===== src/rtl/regfile_dump_engine.sv =====
// Sequencer that walks the register file through a spare read port and streams
// index-tagged words out on a valid/ready interface, in address order.
module regfile_dump_engine #(
    parameter int DATA_W   = 32,
    parameter int ADDR_W   = 5,
    parameter int NUM_REGS = 32
) (
    input  logic              clk,
    input  logic              reset,
    input  logic              start,
    input  logic              abort,
    output logic [ADDR_W-1:0] rf_raddr,
    input  logic [DATA_W-1:0] rf_rdata,
    output logic              dout_valid,
    input  logic              dout_ready,
    output logic [DATA_W-1:0] dout_data,
    output logic [ADDR_W-1:0] dout_idx,
    output logic              busy,
    output logic              done
);

    typedef enum logic [1:0] {
        IDLE = 2'd0,
        READ = 2'd1,
        HOLD = 2'd2,
        DONE = 2'd3
    } stateType;

    localparam logic [ADDR_W-1:0] LAST_IDX = ADDR_W'(NUM_REGS - 1);

    stateType          stateReg,     stateNext;
    logic [ADDR_W-1:0] idxReg,       idxNext;
    logic              validReg,     validNext;
    logic [DATA_W-1:0] dataReg,      dataNext;
    logic [ADDR_W-1:0] doutIdxReg,   doutIdxNext;

    logic handshake;
    logic lastWord;

    assign handshake = validReg && dout_ready;
    assign lastWord  = (idxReg == LAST_IDX);

    // State register: every piece of block state lives here.
    always_ff @(posedge clk or posedge reset) begin
        if (reset) begin
            stateReg   <= IDLE;
            idxReg     <= '0;
            validReg   <= 1'b0;
            dataReg    <= '0;
            doutIdxReg <= '0;
        end else begin
            stateReg   <= stateNext;
            idxReg     <= idxNext;
            validReg   <= validNext;
            dataReg    <= dataNext;
            doutIdxReg <= doutIdxNext;
        end
    end

    // Next-state logic.
    always_comb begin
        stateNext = stateReg;
        unique case (stateReg)
            IDLE: begin
                if (start) begin
                    stateNext = READ;
                end
            end
            READ: begin
                stateNext = abort ? IDLE : HOLD;
            end
            HOLD: begin
                if (abort) begin
                    stateNext = IDLE;
                end else if (handshake) begin
                    stateNext = lastWord ? DONE : READ;
                end
            end
            DONE: begin
                stateNext = IDLE;
            end
            default: begin
                stateNext = IDLE;
            end
        endcase
    end

    // Output and datapath logic. The counter stops at LAST_IDX, so it never wraps
    // even when NUM_REGS fills the whole address space.
    always_comb begin
        idxNext     = idxReg;
        validNext   = validReg;
        dataNext    = dataReg;
        doutIdxNext = doutIdxReg;
        busy        = (stateReg != IDLE);
        done        = (stateReg == DONE);
        unique case (stateReg)
            IDLE: begin
                idxNext   = '0;
                validNext = 1'b0;
            end
            READ: begin
                if (abort) begin
                    idxNext   = '0;
                    validNext = 1'b0;
                end else begin
                    dataNext    = rf_rdata;
                    doutIdxNext = idxReg;
                    validNext   = 1'b1;
                end
            end
            HOLD: begin
                if (abort) begin
                    idxNext   = '0;
                    validNext = 1'b0;
                end else if (handshake) begin
                    validNext = 1'b0;
                    if (!lastWord) begin
                        idxNext = idxReg + ADDR_W'(1);
                    end
                end
            end
            DONE: begin
                idxNext   = '0;
                validNext = 1'b0;
            end
            default: begin
                idxNext   = '0;
                validNext = 1'b0;
            end
        endcase
    end

    assign rf_raddr   = idxReg;
    assign dout_valid = validReg;
    assign dout_data  = dataReg;
    assign dout_idx   = doutIdxReg;

endmodule


===== config.mk =====
export PLATFORM = ihp-sg13g2
export DESIGN_NAME = regfile_dump_engine
export DESIGN_NICKNAME = d
export VERILOG_FILES = /design/src/rtl/regfile_dump_engine.sv
export SDC_FILE = /design/constraint.sdc
export NUM_CORES = 1
export LEC_CHECK = 0
export ABC_AREA = 1
export ABC_CLOCK_PERIOD_IN_PS = 1600
export CAP_MARGIN = 20
export CORE_MARGIN = 24
export CORE_UTILIZATION = 40
export DETAILED_ROUTE_END_ITERATION = 10
export DONT_BUFFER_PORTS = 1
export GPL_TIMING_DRIVEN = 0
export MAX_ROUTING_LAYER = Metal4
export SLEW_MARGIN = 20
export SYNTH_ARGS = -nofsm -noshare
export SYNTH_HDL_FRONTEND = slang
export SYNTH_SLANG_ARGS = --single-unit

===== constraint.sdc =====
create_clock -name clk -period 1.6 [get_ports clk]
set_clock_uncertainty 0.15 [all_clocks]
set_input_delay 0.24 -clock clk [delete_from_list [all_inputs] [get_ports clk]]
set_output_delay 0.24 -clock clk [all_outputs]
set_load 0.01 [all_outputs]

== Yosys cells after proc, flatten, opt, wreduce, memory -nomap -nowiden ==
Index checks and enable logic that the tools add are counted.
Cells by class
  equality and inequality tests: 8
  reduce and logical (&&, ||, !) cells: 7
  bitwise operators: 1
  add/sub/neg operators: 1
  muxes and demuxes: 15
Operators by type and width (number)
  $mux 5: 4
  $pmux 5 s3: 1
  $mux 2: 5
  $pmux 2 s4: 1
  $ne 3x3->1 const B: 2
  $add 5x1->5 const B: 1
  $eq 5x5->1 const B: 1
  $eq 2x2->1 const B: 2
  $ne 2x2->1 const B: 2
  $reduce_and 2->1: 2
  $mux 1: 3
  $pmux 1 s3: 1
  $reduce_and 3->1: 1
  $eq 2x1->1 const B: 1
  $logic_not 2->1: 1
  $reduce_bool 2->1: 1
  $reduce_or 2->1: 1
  $logic_and 1x1->1: 1
  $not 1->1: 1
Word-level totals
  flip-flop bits (word level): 45
  word-level logic and storage cells: 37
  input bits: 37

== Longest topological paths before layout ==
Gate-level depths: netlist of the first run.
  depth in word-level cells: 5
  mapped depth: 8
  mapped depth without buffers: 7

== Least setup slack after synthesis of the first run ==
OpenSTA, ideal clock, no wires.
  path type: register to register
  start: register stateReg[0]
  end: register dataReg[10], in the netlist dout_data[10]
  clock period less this slack: 975 ps
  arrival: 703 ps
  cell stages (with the launch flop): 6
  library setup time: 122 ps
  setup slack: 625 ps
  required time: 1328 ps
  path through: dfrbpq_1 -> inv_4 -> nor3_2 -> buf_8 -> buf_16 -> mux2_1
On the way
  longest elaborated chain between the ends: 2
Ends and longest elaborated chain
  start: declaration: line 31  | stateType stateReg, stateNext;
  start signal: assignment: line 52  | stateReg <= stateNext;
  $eq 2x1->1: line 97  | unique case (stateReg)
  $reduce_and 2->1 (no source line)
  end signal: assignment: line 55  | dataReg <= dataNext;
  end: declaration: line 34  | logic [DATA_W-1:0] dataReg, dataNext;
No other way between the ends.
A chain may end at the register's enable or synchronous reset.

== Worst setup path after layout of the first run ==
  start: register stateReg[0]
  end: register dataReg[29], in the netlist dout_data[29]
The elaborated chain is that of the path after synthesis.

==> results of run 1 <==
cell usage after synthesis:
cell type / instances / area [um^2]
inv_1: 8 / 43.55
a21oi_1: 10 / 90.72
buf_16: 3 / 136.1
mux2_1: 29 / 526.2
o21ai_1: 1 / 9.072
nor3_2: 2 / 32.66
mux2_2: 3 / 59.88
nor2_2: 3 / 32.66
and3_1: 1 / 12.70
nor2b_2: 1 / 12.70
nand2_2: 3 / 32.66
nand2_1: 19 / 137.9
nand3_1: 4 / 36.29
nor2_1: 11 / 79.83
a21o_1: 1 / 12.70
buf_8: 2 / 47.17
inv_4: 2 / 21.77
dfrbpq_1: 45 / 2204
metal layers:
layer | wire, um | vias to the layer above
Metal1 | - | 647
Metal2 | 4149 | 578
Metal3 | 3175 | 2
Metal5 | 0 | -
Metal4 | 6 | 0
report_power, final:
part / internal [mW] / total, mW / switching, mW
clock: 0.212 / 0.457 / 0.245
combinational: 0.501 / 0.763 / 0.262
sequential: 2.23 / 2.62 / 0.387
total: 2.95 / 3.84 / 0.893
logic make-up (layout without fill, tap and decap cells):
| logic type | Yosys count | in the layout | synth area share |
|---|---|---|---|
| buffers and inverters | 15 | 72 | 0.07044 |
| muxes | 32 | 32 | 0.1661 |
| AOI/OAI and AO/OA | 12 | 12 | 0.03188 |
| and+or+nand+nor | 44 | 44 | 0.1069 |
| DFF | 45 | 45 | 0.6247 |
critical path: cells and delay by family (launching register included):
kind	cells	cell delay, ns
flops	1	0.26
simple gates	1	0.09
mux	1	0.21
buf+inv	5	0.68
registers in the layout, indices dropped and copies added, names as in the netlist:
| name | cells |
|---|---|
| dout_data | 32 |
| dout_idx | 5 |
| rf_raddr | 5 |
| stateReg | 2 |
| dout_valid | 1 |
through the flow:
step,util,instances
finish,0.5068,205
global route,0.5068,205
CTS,0.5060,204
detailed placement,0.4250,159
global placement,0.4156,148
floorplan,-,148
layout make-up:
cell class / instances / share of cell area
repair buffers: 45 / 0.1459
flip-flops and latches: 45 / 0.5122
plain buffers: 5 / 0.04258
clock inverters: 3 / 0.003794
clock buffers: 9 / 0.03035
multi-input cells: 88 / 0.2500
inverters: 10 / 0.01518
cells in the final DEF, fill, tap and decap left out, types with 2 or more instances in the layout:
master	n
dlygate4sd3_1	33
nor3_2	2
a21oi_1	10
nand3_1	4
buf_8	2
nand2_1	19
buf_4	9
mux2_1	29
inv_1	11
nor2_2	3
buf_16	3
buf_1	11
nand2_2	3
dfrbpq_1	45
nor2_1	11
inv_4	2
mux2_2	3
final timing paths:
kind,start,end
setup / recovery,stateReg[0],dout_data[29]
hold / removal,abort,stateReg[0]
setup reg to reg,stateReg[0],dout_data[29]
hold reg to reg,dout_idx[4],dout_idx[4]
max in group asynchronous,reset,dout_data[18]
min in group asynchronous,reset,dout_data[3]
repair_timing:
item,CTS,global route
hold buffers,33,0
setup endpoints to repair,16,0
resized for setup,1,0
endpoints found under the hold margin,33,0
==> impl_results.md, run 1 <==
* Status: completed
* Layout net count at 241
* Fmax at between 0.6 and 0.7 GHz
* Worst reg-to-reg setup slack at ~0.098 ns
* Pre-Repair DR Iteration Count at 4
* GR Util Metal4 at 0
* Final period util at 0.9390
* First-pass GRT wire length at between 10000 and 15000 um
* # Max-Cap Violations at 0
* Fin worst setup slack at 0.09763 ns
* Design area at 4304 um^2
* Worst path slowest cell: dfrbpq_1
* Metal3 Use GR at 0.07814
* Layout area overhead at 21.95%
* Grt total ovfl at 0
* Crit-path max cell delay at ~0.26 ns
* Die Y at approximately 140 um
* Final Hold Fails at 0
* Tapcells at 0
* Drt via density at approximately 6
* Placer Congestion at 0.6957
* Startpoint Class: flop
* Fill cells at 450
* Seq/Total Area, Yosys at 0.6247
* Core region area at 8491 um^2
* DP Area at roughly 3600 um^2
* TritonCTS clock tree: built
* Clock Sinks at 45
* Setup bufs post-CTS at 0
* Worst path required time at between 1.5 and 2 ns
* Pins Over Slew Limit at 0
* Hold WS at 0.02464 ns
* CTS root buffer: buf_4
* Fraction of layout cells with a size suffix above 1 at 0.1415
* Max-fanout violation count at 0
* Post-route DRC at 0
* Synth warn at 1
* Setup TNS at 0 ns
* CP Max Fanout at 8
* Syn Area/Cell at between 20 and 25 um^2
* Max clock buf depth at 2
* Final wirelength at 7331 um
* Avg WL per Cell at 35.76 um
* Worst-path clk slew at approximately 0.040 ns
* WHS Path Cells at 3
* Num rows at 24
* Crit path capture type: flop
* Final setup viols at 0
* Area of the multi-input gates at 1076 um^2
* VDD IR max at between 5 and 6 mV
* Flops & latches, synth at 45
* Die width at ~140 um
* PD cells at a little under 900 nW/um^2
* Port buffer count at 0
* Starting Density at 0.4156
* Setup WS pre-CTS at -0.08290 ns
* Tot Pwr at 3.839 mW
* Worst Hold Class: in2reg
* Static leakage at between 200 and 300 nW
* Clk Latency, worst-skew pair at about 0.23 ns
* Post-DP HPWL at 5733 um
* Rel. slew slack at 0.9063
* Largest net degree at the start of global routing at 11
* Die area at roughly 20000 um^2
* Antenna viol nets, final at 0
* Num ports at 82
* Post-Syn Nets at roughly 190
* Slew @ Worst Pin at between 0.2 and 0.25 ns
* Critical Path AT at between 1 and 1.5 ns
* Via count at approximately 1200
* Register Area at around 2200 um^2
* Fin crit period at between 1.5 and 2 ns
* Initial DRC count at 87
* Antenna violations before repair at 0
* Unique masters post-synth at 18
* Gr busiest metal: Metal2
* RSZ-0062 raised after global routing: false
* Reg2Reg Depth at 7
* CTS Buf Count at 9
* GRT Total Usage at 0.07224
* Routing usage on Metal2 at 0.1368
* # diodes at 0
* Ordered cell list for the critical path: inv_4 -> nor3_2 -> buf_8 -> buf_2 -> buf_16 -> buf_1 -> mux2_1
* Syn Inst Count at about 150
* H-tree levels at 3
* Area of the mapped netlist at around 3500 um^2
* Crit path kind: reg2reg
* Vias in the first global route at about 1400
Note: power is estimated with default switching activity, not from simulation.
==> run 2: changes to the inputs <==
ABC_AREA = unset   (was 1)
==> run 2 against run 1 <==
Clock-buffer cell count is the same. Power shrank 26%. Clock power is essentially flat. First-iteration DRC count grew 3.4%. Die area shrank 3.0%. Core utilization grew 1.6 points. Flip-flop and latch count is the same. Wire length grew 3.7%. Synthesized area shrank 4.6%. Critical path depth is the same. Critical endpoint is now dout_data[26]. Highest routed layer unchanged.
==> impl_results.md, run 2 <==
* Status: completed
* First-pass GRT wire length at 11200 um
* Starting Density at 0.4225
* Top-count cell post-synth: dfrbpq_1
* Post-synth top cells: dfrbpq_1, mux2_1, inv_1, o21ai_1
* Post-Syn Nets at ~170
* H-tree levels at 3
* Seq/Total Area, Yosys at 0.6547
* Vias in the first global route at 1400
* Avg WL per Cell at 38.98 um
* Num rows at 23
* Primary FF master, synth: dfrbpq_1
* Worst Hold Class: in2reg
* Wire length on Metal4 at between 60 and 70 um
* Antenna viol nets, final at 0
* Yosys top cell by area: dfrbpq_1
* Static leakage at roughly 270 nW
* # diodes at 0
* Register share of total power at 0.730
* Startpoint Class: flop
* WL Metal2 at between 4000 and 5000 um
* Port buffer count at 0
* Worst path required time at between 1.5 and 2 ns
* Critical Path AT at roughly 1.4 ns
* Highest routed layer: Metal4
* Post-DP HPWL at between 5000 and 6000 um
* DP Area at 3462 um^2
* Antenna violations before repair at 0
* Unique masters post-synth at 22
* Most common cell after layout, fill and taps aside: dfrbpq_1
* Commonest cells after routing, fill and taps aside: dfrbpq_1, mux2_1, dlygate4sd3_1, buf_1, inv_1
* Final wirelength at 7601 um
* Clock power frac at 0.162
* Largest net degree at the start of global routing at 9
* Internal Pwr Total at ~2.3 mW
* Pre-Repair DR Iteration Count at 4
* Slew @ Worst Pin at about 0.23 ns
* Post-route DRC at 0
* Fin util at 0.5227
* Metal3 Wirelength at approximately 3500 um
* Placer Congestion at between 0.7 and 0.8
* Max clock buf depth at 2
* Layout area overhead at 23.71%
* Fraction of layout cells with a size suffix above 1 at 0.08718
* PD cells at 682.8 nW/um^2
* Max FFs per register at 32
* Final period util at 0.9131
* Clock Sinks at 45
* Drt via density at 6.544
* Synth warn at 1
* Crit path capture type: flop
* Initial DRC count at 90
* Tot Pwr at around 2.8 mW
* Flops & latches, synth at 45
* CTS Buf Count at 9
* Fmax at between 0.6 and 0.7 GHz
* Area of the mapped netlist at ~3400 um^2
* Tapcells at 0
* CTS root buffer: buf_4
* Ordered cell list for the critical path: nor2b_2 -> nand2_2 -> buf_4 -> buf_2 -> buf_8 -> buf_1 -> mux2_1
* TritonCTS clock tree: built
* Crit-path max cell delay at between 0.2 and 0.25 ns
* Num ports at 82
* RSZ-0062 raised after global routing: false
* Fill cells at slightly above 400
* Syn Inst Count at 136
* Max-fanout violation count at 0
* Syn Area/Cell at 24.76 um^2
* Via count at approximately 1300
* Sw power at between 0.5 and 0.6 mW
* Design area at approximately 4200 um^2
* Die width at approximately 140 um
* Synth top area share at 0.6547
* Core region area at roughly 8000 um^2
* Rel. slew slack at 0.9092
* Die Y at about 140 um
* # Max-Cap Violations at 0
* Main area contributors after synthesis: dfrbpq_1, mux2_1, o21ai_1, inv_1, a21oi_1
* Die area at between 15000 and 20000 um^2
* Clk Latency, worst-skew pair at 0.23 ns
* Gate power share at 0.108
* Worst path slowest cell: dfrbpq_1
* Fin crit period at roughly 1.5 ns
* Worst-path clk slew at roughly 0.050 ns
* Grt total ovfl at 0
* CP Max Fanout at 8
* Sw frac at 0.1913
* Pins Over Slew Limit at 0
* Placed Cells at 149
* Non-filler cells, final at a little under 200
* Final Hold Fails at 0
* GRT Total Usage at 0.07604
* Final setup viols at 0
* Crit path kind: reg2reg
* Layout net count at approximately 230
* VDD IR max at just over 4 mV
==> run 2: changes by cell type in the layout (fill, tap and decap cells not counted), moves of 4 or more <==
cell	delta
nor2_1	-8
o21ai_1	+4
nor3_1	+4
nand2_1	-15
mux2_1	+8
a21oi_1	-6
==> run 2: cell families (layout without fill, tap and decap cells) <==
| logic type | Yosys count | count (layout) | synth area share |
|---|---|---|---|
| flops | 45 | 45 | 0.6547 |
| mux | 37 | 37 | 0.1994 |
| simple gates | 28 | 28 | 0.07597 |
| compound gates | 13 | 13 | 0.03768 |
| buf+inv | 13 | 72 | 0.03233 |
==> run 2: path summary, 6_finish.rpt <==
| kind | start | to | slack, ns | cells after the start |
|---|---|---|---|---|
| worst min-delay path | abort | rf_raddr[1] | 0.05 | 3 |
| worst min register to register | stateReg[0] | stateReg[0] | 0.17 | 1 |
| worst max register to register | stateReg[0] | dout_data[26] | 0.14 | 7 |
| worst max-delay path | stateReg[0] | dout_data[26] | 0.14 | 7 |
| max in group asynchronous | reset | dout_idx[1] | 0.75 | 4 |
| min in group asynchronous | reset | dout_data[31] | 0.24 | 3 |
==> run 2: power groups by stage <==
stage | sequential, mW | combinational (mW) | clock, mW
floorplan | 2.03 | 0.210 | 0
finish | 2.08 | 0.308 | 0.460
global route | 2.11 | 0.339 | 0.514
detailed placement | 2.11 | 0.253 | 0
CTS | 2.09 | 0.308 | 0.467
global placement | 2.10 | 0.232 | 0
==> run 2: timing repair <==
| action | CTS | global route |
|---|---|---|
| endpoints found under the setup margin | 0 | 8 |
| resized for setup | 0 | 1 |
| hold buffers | 32 | 2 |
| setup buffers | 0 | 0 |
| endpoints found under the hold margin | 32 | 2 |
==> run 2: critical path: cells and delay by family (launching register included) <==
kind,cells,cell delay [ns]
buffers and inverters,4,0.51
AND/OR/NAND/NOR,2,0.26
flip-flops,1,0.23
multiplexers,1,0.18
==> run 2: cell type report <==
cell class,instances,area (um^2),share of cell area
flip-flops and latches,45,2205,0.5292
multi-input cells,78,1054,0.2530
repair buffers,47,651.4,0.1564
clock buffers,9,130.6,0.03136
plain buffers,5,65.32,0.01568
inverters,8,43.55,0.01045
clock inverters,3,16.33,0.003920
==> run 2: routing by layer <==
metal / vias up / track usage
Metal2: 629 / 0.1361
Metal3: 19 / 0.08821
Metal4: 0 / 0
Metal5: - / -
Metal1: 628 / -
==> run 2: metrics by stage <==
stage | hold WS [ns] | TNS [ns] | setup slack, ns
floorplan | 0.1234 | 0 | 0.2166
CTS | 0.001499 | 0 | 0.03190
detailed placement | 0.1468 | 0 | 0.04811
global placement | 0.1429 | -0.5506 | -0.01867
global route | 0.03207 | 0 | 0.02924
finish | 0.04814 | 0 | 0.1390
